==> config.mk <==
export PLATFORM = asap7
export DESIGN_NAME = ruler_search_controller
export DESIGN_NICKNAME = d
export VERILOG_FILES = /design/src/rtl/ruler_search_controller_pkg.sv /design/src/rtl/ruler_search_controller.sv
export SDC_FILE = /design/constraint.sdc
export NUM_CORES = 1
export LEC_CHECK = 0
export ABC_AREA = 1
export BUFFER_PORTS_ARGS = -buffer_cell BUFx2_ASAP7_75t_R
export CAP_MARGIN = 20
export CORE_MARGIN = 0.75
export CORE_UTILIZATION = 52
export CORNER = TC
export CTS_CLUSTER_SIZE = 28
export DETAILED_ROUTE_END_ITERATION = 16
export PLACE_DENSITY = 0.78
export SLEW_MARGIN = 20
export SYNTH_ARGS = -nofsm -noshare
export SYNTH_HDL_FRONTEND = slang
export SYNTH_SLANG_ARGS = --single-unit
==> constraint.sdc <==
# times in ps, capacitances in fF
create_clock -name clock -period 290 [get_ports clock]
set_input_delay 29 -clock clock [delete_from_list [all_inputs] [get_ports clock]]
set_output_delay 29 -clock clock [all_outputs]
set_load 0.5 [all_outputs]
==> src/rtl/ruler_search_controller_pkg.sv <==
// Shared widths, FSM encodings and decision helpers for the ruler search controller.
// The `Ctl* and width macros stand in for the definitions.v entries when that file is absent.
`ifndef PositionValueBitMax
`define PositionValueBitMax 7
`endif
`ifndef PositionNumberBitMax
`define PositionNumberBitMax 3
`endif
`ifndef NUMPOSITIONS
`define NUMPOSITIONS 4
`endif
`ifndef FirstVariablePosition
`define FirstVariablePosition 2
`endif
`ifndef CtlStateIdle
`define CtlStateIdle     3'd0
`define CtlStateInit     3'd1
`define CtlStateIssue    3'd2
`define CtlStateWaitLow  3'd3
`define CtlStateWaitHigh 3'd4
`define CtlStateEval     3'd5
`define CtlStateSolution 3'd6
`define CtlStateDone     3'd7
`endif
`ifndef CtlRestrobe
`define CtlRestrobe 8
`endif

package ruler_search_controller_pkg;

    localparam int PVW = `PositionValueBitMax + 1;
    localparam int PNW = `PositionNumberBitMax + 1;

    localparam logic [2:0] ST_IDLE      = `CtlStateIdle;
    localparam logic [2:0] ST_INIT      = `CtlStateInit;
    localparam logic [2:0] ST_ISSUE     = `CtlStateIssue;
    localparam logic [2:0] ST_WAIT_LOW  = `CtlStateWaitLow;
    localparam logic [2:0] ST_WAIT_HIGH = `CtlStateWaitHigh;
    localparam logic [2:0] ST_EVAL      = `CtlStateEval;
    localparam logic [2:0] ST_SOLUTION  = `CtlStateSolution;
    localparam logic [2:0] ST_DONE      = `CtlStateDone;

    // Last value of the wait counter before re-strobing: the ISSUE cycle plus
    // counts 0..RESTROBE_LAST give one request every RESTROBE_LAST+2 clocks.
    localparam logic [3:0] RESTROBE_LAST = 4'(`CtlRestrobe);

    // A level that wrapped below zero reads as all-ones and means the search is exhausted.
    function automatic logic level_exhausted(input logic [PNW-1:0] lvl,
                                             input logic [PNW-1:0] first);
        return (lvl == {PNW{1'b1}}) || (lvl < first);
    endfunction

    function automatic logic level_complete(input logic [PNW-1:0] lvl,
                                            input logic [PNW-1:0] last);
        return lvl > last;
    endfunction

endpackage

==> src/rtl/ruler_search_controller.sv <==
// Sequencer that hands control between Golomb-ruler mark counters and reports rulers.
// Define LIMIT_TIGHTEN_EN to shrink the length bound to each ruler found.
module ruler_search_controller
    import ruler_search_controller_pkg::*;
#(
    parameter int NUMPOS   = `NUMPOSITIONS,
    parameter int FIRSTVAR = `FirstVariablePosition
) (
    input  logic           clock,
    input  logic           reset,
    input  logic           start,
    input  logic [PVW-1:0] init_limit,
    output logic           marks_reset,
    output logic [PNW-1:0] enabled,
    output logic           request,
    input  logic           mark_ready,
    input  logic [PNW-1:0] next_enabled,
    input  logic [PVW-1:0] last_val,
    output logic [PVW-1:0] limit,
    output logic           solution_valid,
    output logic [PVW-1:0] solution_length,
    output logic           busy,
    output logic           done
);

    localparam logic [PNW-1:0] NUMPOS_W = PNW'(NUMPOS);
    localparam logic [PNW-1:0] FIRST_W  = PNW'(FIRSTVAR);

    logic [2:0] state;
    logic [3:0] wait_cnt;
    logic       rst_hold;

    // Marks stay in reset from our reset until the first clean edge, and again during INIT.
    assign marks_reset = rst_hold | (state == ST_INIT);
    assign request     = (state == ST_ISSUE);

    always_ff @(posedge clock) begin
        if (!reset) begin
            state           <= ST_IDLE;
            wait_cnt        <= '0;
            rst_hold        <= 1'b1;
            enabled         <= '0;
            limit           <= '0;
            solution_length <= '0;
            solution_valid  <= 1'b0;
            busy            <= 1'b0;
            done            <= 1'b0;
        end else begin
            rst_hold       <= 1'b0;
            solution_valid <= 1'b0;
            case (state)
                ST_IDLE: begin
                    if (start) begin
                        limit   <= init_limit;
                        busy    <= 1'b1;
                        done    <= 1'b0;
                        enabled <= FIRST_W;
                        state   <= ST_INIT;
                    end
                end
                ST_INIT: state <= ST_ISSUE;
                ST_ISSUE: begin
                    wait_cnt <= '0;
                    state    <= ST_WAIT_LOW;
                end
                ST_WAIT_LOW: begin
                    if (!mark_ready) begin
                        state <= ST_WAIT_HIGH;
                    end else if (wait_cnt == RESTROBE_LAST) begin
                        state <= ST_ISSUE;
                    end else begin
                        wait_cnt <= wait_cnt + 4'd1;
                    end
                end
                ST_WAIT_HIGH: begin
                    if (mark_ready) begin
                        state <= ST_EVAL;
                    end
                end
                ST_EVAL: begin
                    // Exhaustion is tested first so a wrapped (all-ones) level never counts as complete.
                    if (level_exhausted(next_enabled, FIRST_W)) begin
                        state <= ST_DONE;
                    end else if (level_complete(next_enabled, NUMPOS_W)) begin
                        state <= ST_SOLUTION;
                    end else begin
                        enabled <= next_enabled;
                        state   <= ST_ISSUE;
                    end
                end
                ST_SOLUTION: begin
                    solution_length <= last_val;
                    solution_valid  <= 1'b1;
                    enabled         <= NUMPOS_W;
`ifdef LIMIT_TIGHTEN_EN
                    limit           <= last_val;
`endif
                    state           <= ST_ISSUE;
                end
                ST_DONE: begin
                    busy  <= 1'b0;
                    done  <= 1'b1;
                    state <= ST_IDLE;
                end
                default: state <= ST_IDLE;
            endcase
        end
    end

endmodule
# Word level (Yosys, flattened, before mapping)
# Cells that the tools add are included.
# W data, S select, Z words.
# op_classes
div,0
n_reduce_logical,11
magnitude_cmp,2
bitwise,1
n_mux,20
n_eq_ne,16
mul,0
shifts,0
add_sub_neg,1
# ops
cell,count
$pmux W3 S7,1
$mux W4,5
$mux W3,6
$eq A3 B3 Y1 const B,4
$ne A2 B2 Y1 const B,6
$pmux W4 S3,1
$eq A4 B4 Y1 const B,2
$pmux W4 S2,1
$eq A3 B2 Y1 const B,2
$reduce_and A3 Y1,2
$add A4 B1 Y4 const B,1
$gt A4 B3 Y1 const B,1
$lt A4 B2 Y1 const B,1
$mux W1,4
$pmux W1 S2,2
$reduce_and A2 Y1,2
$reduce_and A4 Y1,1
$reduce_bool A2 Y1,2
$eq A3 B1 Y1 const B,1
$logic_not A3 Y1,1
$ne A3 B3 Y1 const B,1
$reduce_bool A3 Y1,1
$reduce_or A2 Y1,1
$logic_or A1 B1 Y1,1
$or A1 B1 Y1,1
# word_totals
memories,0
reg_bits,31
mem_bits_ro,0
mem_bits_rw,0
input_bits,24
latchBits,0

# Longest topological paths before layout
# Gate-level depths: netlist (run 1).
# depth
depth_word,4
ltp_mapped,7
depth_no_buf,7

# Worst setup path after synthesis (run 1)
# No wires, ideal clock.
# synth_timing
path_type,register to register
from,register state[1]
to,register solution_length[0]
stages_incl_launch_ff,7
slack_ps,52.0
required_ps,271.1
setup_time_ps,18.9
arrival_time_ps,219.2
cell_sequence,DFFHQNx1 > INVx4 > NAND2x2 > NOR2x1 > BUFx3 > INVx1 > OA21x2
# synth_via
elab_chain_len,1
# synth_rtl
item,line_no,rtl
start: declaration,ruler_search_controller.sv:29,logic [2:0] state;
start signal: assignment,ruler_search_controller.sv:39,state <= ST_IDLE;
start signal: assignment,ruler_search_controller.sv:58,state <= ST_INIT;
start signal: assignment,ruler_search_controller.sv:61,ST_INIT: state <= ST_ISSUE;
$eq A3 B3 Y1,ruler_search_controller.sv:51,case (state)
end signal: assignment,ruler_search_controller.sv:92,solution_length <= last_val;
end: declaration,ruler_search_controller.sv:21,"output logic [PVW-1:0] solution_length,"
# No other way between the ends.
# A chain may end at the register's enable or synchronous reset.

# Worst setup path after layout (run 1)
# layout_timing
from,register state[0]
to,output marks_reset
# layout_via
elab_chain_len,2
# layout_rtl
item,line_no,rtl
$eq A3 B1 Y1,ruler_search_controller.sv:34,assign marks_reset = rst_hold | (state == ST_INIT);
$or A1 B1 Y1,ruler_search_controller.sv:34,
end: declaration,ruler_search_controller.sv:13,"output logic marks_reset,"
# No other way between the ends.

==> results of run 1 <==
sequential cells by signal, indices dropped and copies added (netlist names):
name,count
rst_hold,1
solution_length,8
enabled,4
busy,1
wait_cnt,4
state,3
limit,8
solution_valid,1
done,1
worst min-delay path by stage:
stage	from	endpoint	slack, ps	depth (start not counted)
after CTS	start	state[0]	7	3
after global placement	last_val[0]	solution_length[0]	56	2
after global routing	start	state[0]	4	3
after floorplan	reset	rst_hold	32	1
after detailed placement	last_val[7]	solution_length[7]	57	2
final	start	state[0]	5	3
per-stage QoR:
stage | area (um^2) | instances
6_report | 27.8 | 281
5_1_grt | 27.8 | 281
4_1_cts | 27.8 | 281
3_5_place_dp | 26.5 | 266
3_3_place_gp | 26.5 | 266
2_1_floorplan | 22.0 | 175
tightest hold or removal path: stages:
cell and delay (ps):
BUFx2 21, OAI21x1 14, AOI211x1 9
power groups by stage:
stage          clock network (W)  logic (W)  registers (W)
2_1_floorplan                  0  0.0000471       0.000147
3_5_place_dp                   0  0.0000615       0.000150
3_3_place_gp                   0  0.0000605       0.000149
4_1_cts                0.0000800  0.0000636       0.000144
6_report               0.0000795  0.0000631       0.000144
5_1_grt                0.0000838  0.0000669       0.000145
synth_stat cells, drive strengths merged:
cell type | count | share of area (%)
AND2 | 4 | 1.6
AND3 | 4 | 1.6
AO21 | 5 | 2.0
AOI21 | 6 | 3.2
AOI211 | 2 | 1.6
BUF | 5 | 2.4
DFFHQN | 31 | 41
INV | 37 | 8.0
NAND2 | 12 | 5.6
NOR2 | 13 | 5.4
NOR3 | 1 | 1.3
OA21 | 34 | 16
OA211 | 1 | 0.53
OAI21 | 12 | 6.4
OAI22 | 1 | 0.66
OR2 | 2 | 0.80
OR3 | 4 | 1.6
OR4 | 1 | 0.53
what timing repair did:
action,in CTS,in global routing
hold endpoints to repair,8,0
setup endpoints to repair,0,1
resized for setup,0,1
hold buffers,8,0
layout make-up:
cell class / instances / area [um^2] / share of cell area, %
tap: 46 / 1.34 / 4.83
inverter: 37 / 1.76 / 6.35
timing repair buffer: 58 / 4.26 / 15.3
sequential: 31 / 9.05 / 32.6
multi-input combinational: 102 / 10.7 / 38.4
clock buffer: 7 / 0.685 / 2.47
per-layer routing:
layer | part of all wire (%) | track usage (%) | up-vias
M1 | - | - | 676
M2 | 39 | 17.5 | 849
M3 | 46 | 16.1 | 97
M4 | 9.1 | 3.34 | 32
M5 | 5.1 | 3.98 | 0
M6 | 0 | 0 | 0
M7 | 0 | 0 | -
kinds of logic (layout without fill, tap and decap cells):
logic type      Yosys count  after routing  share of synthesized area (%)
flops                    31             31                           41.1
compound gates           61             61                           30.1
simple gates             41             41                           18.4
buf+inv                  42            102                           10.4
==> metrics.yaml, run 1 <==
vdd_ir_drop_max_mv: 3.62
synth_fp_nets: 199
grt_max_degree: 25
syn_to_final_growth_pct: 26.2
netlist_area_um2: 22.0
first_pass_iters: 2
maxCapViolCount: 0
timing.rr.end: "enabled[0]"
grt_pass1_vias: 1685
setup_ws_ps: 19.4
antenna_left: 0
leakagePower_nw: 25.8
r2r_cells: 7
period_minus_slack_ps: 271
post-cts-setup-buffers: 0
antenna_cells: 0
clock_sinks: 31
maxSlewHeadroom_pct: 70.5
drt_iter0_markers: 24
io_pins: 49
grt_use_total_pct: 8.36
powerDensity_nw_per_um2: 10300
hold_viol: 0
critical_path_class: "flip-flop to output port"
htreeDepth: 2
gr-total-overflow: 0
ys_ff_latch: 31
num_rows: 23
via_count: 1654
clockPowerShare_pct: 27.7
core_area_um2: 40.2
cp_max_fo: 6
endpoint_kind: "output port"
cts_tree: "done"
die_height_um: 8.00
fp.dieW_um: 8.00
wl_per_cell_um: 1.41
dp_hpwl_um: 317
drt_wl_total_um: 396
min_path_type: "input pin to flip-flop"
grt_pass1_wl_um: 706
clock_latency_ps: 50
cts_buffer_depth: 2
route.m4.wl_um: 36
crit_required_ps: 261
p_seq_share_pct: 50.3
avgSynthCellArea_um2: 0.126
m2_length_um: 155
ys_types: 25
startpoint: "state[0]"
worst_pin_slew_ps: 94.4
path_cells: "BUFx3 -> NOR2x1 -> INVx1 -> OAI21x1 -> BUFx2"
cpMaxStageDelayCell: "DFFHQNx2"
cp.depth: 5
reg2reg_setup_slack_ps: 25
path_buf_inv: 3
reg2reg_from: "state[1]"
p_sw_share_pct: 28.3
synth_cells: 175
gp_congestion: 0.542
power_frac_comb_pct: 22.0
finalCoreUtilization_pct: 69.0
crit_family: "flip-flops"
drv_slew: 0
drc: 0
mostFrequentLayoutCells: "BUFx2 (61), OA21x2 (34), INVx1 (32), DFFHQNx1 (30)"
finClkSkew_ps: 3.88
layout_commonest_cell: "BUFx2"
cpPeakStageDelay_ps: 88
portBuffers: 48
fillers: 236
start_util_pct: 54.7
totalPowerFinal_w: 0.000287
drive_gt1_share_pct: 50.2
layout.nets: 259
cp.arrival_ps: 242
setup_tns_ps: 0
dp_slack_ps: 29.2
ys_warn_count: 1
worstSetupStartpointType: "flip-flop"
max_freq_mhz: 3700
timing.hold.ws_ps: 4.83
finalCritPeriodShare_pct: 93.3
switching_power_w: 0.0000810
rsz0062_at_grt: "false"
wl_m3_um: 184
setup_viol: 0
seq_area_frac_synth_pct: 41.1
viasPerCell: 5.89
cts_buffers: 5
intPower_w: 0.000206
root_buffer: "BUFx2"
path_clk_slew_ps: 29
worstSetupEndpoint: "marks_reset"
status: "complete, no violations"
dieArea_um2: 64.1
Note: power is estimated with default switching activity, not from simulation.
==> inputs of run 2 (changes only) <==
--- a/config.mk
+++ b/config.mk
@@ -7,9 +7,11 @@
 export LEC_CHECK = 0
 export ABC_AREA = 1
 export BUFFER_PORTS_ARGS = -buffer_cell BUFx2_ASAP7_75t_R
-export CAP_MARGIN = 20
+export CAP_MARGIN = 30
+export CELL_PAD_IN_SITES_DETAIL_PLACEMENT = 0
+export CELL_PAD_IN_SITES_GLOBAL_PLACEMENT = 1
 export CORE_MARGIN = 0.75
-export CORE_UTILIZATION = 52
+export CORE_UTILIZATION = 40
 export CORNER = TC
 export CTS_CLUSTER_SIZE = 28
 export DETAILED_ROUTE_END_ITERATION = 16
==> run 2 against run 1 <==
Final cell count grew 3.9%. Sequential share of layout area shrank 0.80 points. Global-route usage shrank 2.0 points. Sequential cell count is the same. Largest power group unchanged. Register-to-register slack gained 6 ps. Critical endpoint unchanged.
==> metrics.yaml, run 2 (same netlist as run 1, synthesis figures left out) <==
cts_tree: "done"
start_util_pct: 40.8
grt_pass1_vias: 1502
cp.depth: 5
leakagePower_nw: 26.6
setup_viol: 0
grt_use_total_pct: 6.36
worst_pin_slew_ps: 79.3
mostFrequentLayoutCells: "BUFx2 (61), OA21x2 (34), INVx1 (32), DFFHQNx1 (30)"
vdd_ir_drop_max_mv: 2.04
crit_family: "flip-flops"
hold_viol: 0
powerDensity_nw_per_um2: 11000
r2r_cells: 7
clock_sinks: 31
grt_pass1_wl_um: 643
antenna_left: 0
root_buffer: "BUFx2"
antenna_cells: 0
path_clk_slew_ps: 31
setup_tns_ps: 0
grt_max_degree: 16
finalCritPeriodShare_pct: 93.9
via_count: 1592
cpMaxStageDelayCell: "DFFHQNx2"
num_rows: 27
gr-total-overflow: 0
drt_iter0_markers: 5
period_minus_slack_ps: 272
status: "complete, no violations"
min-delay-start: "start"
worstSetupStartpointType: "flip-flop"
htreeDepth: 2
dp_hpwl_um: 301
drt_wl_total_um: 388
maxSlewHeadroom_pct: 75.2
viasPerCell: 5.45
layout_commonest_cell: "BUFx2"
path_buf_inv: 3
layout.nets: 261
totalPowerFinal_w: 0.000313
wl_per_cell_um: 1.33
first_pass_iters: 3
cts_buffers: 5
min_path_type: "input pin to flip-flop"
dieArea_um2: 79.5
drv_slew: 0
multi_input_area_um2: 10.7
crit_required_ps: 261
max_freq_mhz: 3670
cp.arrival_ps: 243
cp_max_fo: 6
post-cts-setup-buffers: 0
path_cells: "BUFx3 -> NOR2x1 -> INVx1 -> OAI21x1 -> BUFx2"
reg2reg_from: "state[1]"
cpPeakStageDelay_ps: 89
io_pins: 49
maxCapViolCount: 0
drc: 0
core_area_um2: 53.9
drive_gt1_share_pct: 50.8
clock_latency_ps: 52
finClkSkew_ps: 5.13
critical_path_class: "flip-flop to output port"
endpoint_kind: "output port"
gp_congestion: 0.513
syn_to_final_growth_pct: 29.4
portBuffers: 48
rsz0062_at_grt: "false"
die_height_um: 8.92
reg_top3: "limit: 8 flops, solution_length: 8 flops"
fp.dieW_um: 8.92
cts_buffer_depth: 2
seqCellArea_um2: 9.05
hold_path_depth: 3
startpoint: "state[0]"
fillers: 323
run 2: area by class of cell:
cell class                 count  share of cell area, %
multi-input combinational    102                   37.5
sequential                    31                   31.8
timing repair buffer          60                   15.6
inverter                      37                   6.20
tap                           54                   5.53
clock buffer                   8                   3.43
run 2: per-stage QoR:
step                std cells  area (um^2)  hold slack (ps)  util, %  setup slack [ps]
floorplan                 175         22.0             31.6        -              52.0
finish                    292         28.5             2.92     52.8              17.6
global route              292         28.5             2.29     52.8              8.94
detailed placement        276         26.9             56.6     49.9              27.7
CTS                       292         28.5             3.69     52.8              7.83
global placement          276         26.9             56.4     49.9              31.4
run 2: path summary, 6_finish.rpt:
kind	endpoint	slack [ps]
worst max-delay path	marks_reset	18
worst min-delay path	state[0]	3
worst max register to register	enabled[0]	31
worst min register to register	enabled[0]	63
run 2: repair_timing:
action | in CTS | in global routing
hold endpoints to repair | 8 | 0
endpoints found under the setup margin | 0 | 1
gates resized for setup | 0 | 1
hold buffers | 8 | 0
run 2: metal layers:
| layer | vias to the layer above | routed length (um) | track usage, % |
|---|---|---|---|
| M6 | 0 | 0 | 0 |
| M2 | 801 | 175 | 15.0 |
| M1 | 681 | - | - |
| M5 | 0 | 14 | 2.31 |
| M4 | 29 | 38 | 3.21 |
| M3 | 81 | 160 | 10.8 |
| M7 | - | 0 | 0 |
run 2: worst min-delay path, cell delays in order:
cell and delay, ps:
BUFx2 21, OAI21x1 14, AOI211x1 8
run 2: power breakdown:
group | internal (W) | switching, W
Combinational | 0.0000304 | 0.0000330
Sequential | 0.000137 | 0.00000632
Clock | 0.0000606 | 0.0000452
Total | 0.000228 | 0.0000846
==> inputs of run 3 (changes only) <==
--- a/config.mk
+++ b/config.mk
@@ -6,7 +6,7 @@
 export NUM_CORES = 1
 export LEC_CHECK = 0
 export ABC_AREA = 1
-export BUFFER_PORTS_ARGS = -buffer_cell BUFx2_ASAP7_75t_R
+export BUFFER_PORTS_ARGS = -buffer_cell BUFx3_ASAP7_75t_R
 export CAP_MARGIN = 30
 export CELL_PAD_IN_SITES_DETAIL_PLACEMENT = 0
 export CELL_PAD_IN_SITES_GLOBAL_PLACEMENT = 1
==> constraint.sdc (replaced) <==
# times in ps, capacitances in fF
create_clock -name clock -period 290 [get_ports clock]
set_input_delay 43.5 -clock clock [delete_from_list [all_inputs] [get_ports clock]]
set_output_delay 43.5 -clock clock [all_outputs]
set_load 0.5 [all_outputs]
==> run 3 against run 2 <==
Die area did not move. Sequential cell count did not move. Sequential share of layout area rose by 0.16 points. Clock-buffer cell count did not move. Fmax fell by 1.7%. Largest power group unchanged.
==> metrics.yaml, run 3 (same netlist as run 1, synthesis figures left out) <==
status: "complete, no violations"
num_rows: 27
core_area_um2: 53.9
vdd_ir_drop_max_mv: 3.02
hold_viol: 0
endpoint_kind: "output port"
layout.nets: 253
drv_slew: 0
io_pins: 49
first_pass_iters: 2
dp_hpwl_um: 291
antenna_left: 0
drt_wl_total_um: 379
path_buf_inv: 3
maxSlewHeadroom_pct: 75.2
cp.arrival_ps: 234
drc: 0
path_clk_slew_ps: 30
finalCritPeriodShare_pct: 95.6
totalPowerFinal_w: 0.000291
cpMaxStageDelayCell: "DFFHQNx1"
start_util_pct: 40.8
period_minus_slack_ps: 277
via_count: 1554
min_path_type: "input pin to flip-flop"
grt_use_total_pct: 6.54
multi_input_area_um2: 10.7
dieArea_um2: 79.5
max_freq_mhz: 3610
critical_path_class: "flip-flop to output port"
min-delay-start: "last_val[6]"
rsz0062_at_grt: "false"
gr-total-overflow: 0
reg2reg_setup_slack_ps: 36
place_inst: 275
htreeDepth: 2
whs_endpoint: "solution_length[6]"
setup_tns_ps: 0
timing.hold.ws_ps: 11.3
maxCapViolCount: 0
mostFrequentLayoutCells: "BUFx3 (52), OA21x2 (34), INVx1 (32), DFFHQNx1 (30)"
portBuffers: 48
worstSetupStartpointType: "flip-flop"
viasPerCell: 5.47
seqCellArea_um2: 9.05
fin_area_um2: 28.3
crit_family: "flip-flops"
hold_path_depth: 2
clock_sinks: 31
clock_latency_ps: 49
cts_buffers: 5
leakagePower_nw: 27.8
worst_pin_slew_ps: 79.5
timing.rr.end: "enabled[0]"
place_area_um2: 27.5
layout_commonest_cell: "BUFx3"
grt_pass1_vias: 1486
reg_top3: "limit: 8 flops, solution_length: 8 flops"
grt_max_degree: 25
cpPeakStageDelay_ps: 88
crit_required_ps: 247
path_cells: "INVx4 -> NOR2x1 -> INVx1 -> OAI21x1 -> BUFx3"
drt_iter0_markers: 8
r2r_cells: 7
cts_hold_buf: 0
fillers: 303
cp_max_fo: 6
syn_to_final_growth_pct: 28.8
reg2reg_from: "state[1]"
wl_per_cell_um: 1.33
finalNonFillerCells: 284
powerDensity_nw_per_um2: 10300
drive_gt1_share_pct: 49.1
die_height_um: 8.92
antenna_cells: 0
root_buffer: "BUFx2"
setup_viol: 0
grt_pass1_wl_um: 649
fp.dieW_um: 8.92
finClkSkew_ps: 4.01
gp_congestion: 0.511
cts_buffer_depth: 2
cts_tree: "done"
==> run 3: cell type report <==
class                           instances  area share [%]
Inverter                               37            6.23
Sequential cell                        31            32.0
Multi-Input combinational cell        102            37.7
Timing Repair Buffer                   52            16.1
Clock buffer                            8            2.52
Tap cell                               54            5.56
==> run 3: where the power goes <==
part	leakage, nW	switching, W	internal [W]
logic	20.0	0.0000343	0.0000336
registers	6.94	0.00000479	0.000138
clock network	0.784	0.0000416	0.0000386
total	27.8	0.0000807	0.000210
==> run 3: per-layer routing <==
layer / up-vias / track usage, % / wire length, um
M7: - / 0 / 0
M6: 0 / 0 / 0
M5: 0 / 2.37 / 13
M4: 27 / 3.52 / 38
M3: 79 / 10.7 / 160
M2: 783 / 15.7 / 167
M1: 665 / - / -
==> run 3: worst max-delay path by stage <==
stage          cells after the start                  to      from  slack (ps)
4_1_cts                            5         marks_reset  state[0]           4
3_3_place_gp                       5         wait_cnt[0]  state[0]          34
2_1_floorplan                      6  solution_length[0]  state[1]          52
6_report                           5         marks_reset  state[1]          13
5_1_grt                            5         marks_reset  state[1]           2
3_5_place_dp                       5         wait_cnt[0]  state[0]          33
==> run 3: repair_timing <==
item / in CTS / in global routing
cloned: 0 / 0
resized for setup: 1 / 0
pin swaps: 0 / 0
setup endpoints to repair: 1 / 1
setup buffers: 0 / 1
==> run 3: through the flow <==
stage	util (%)	setup slack (ps)
floorplan	-	52.0
global placement	51.0	33.9
detailed placement	51.0	32.8
CTS	52.4	4.20
global route	52.5	1.85
finish	52.5	12.8
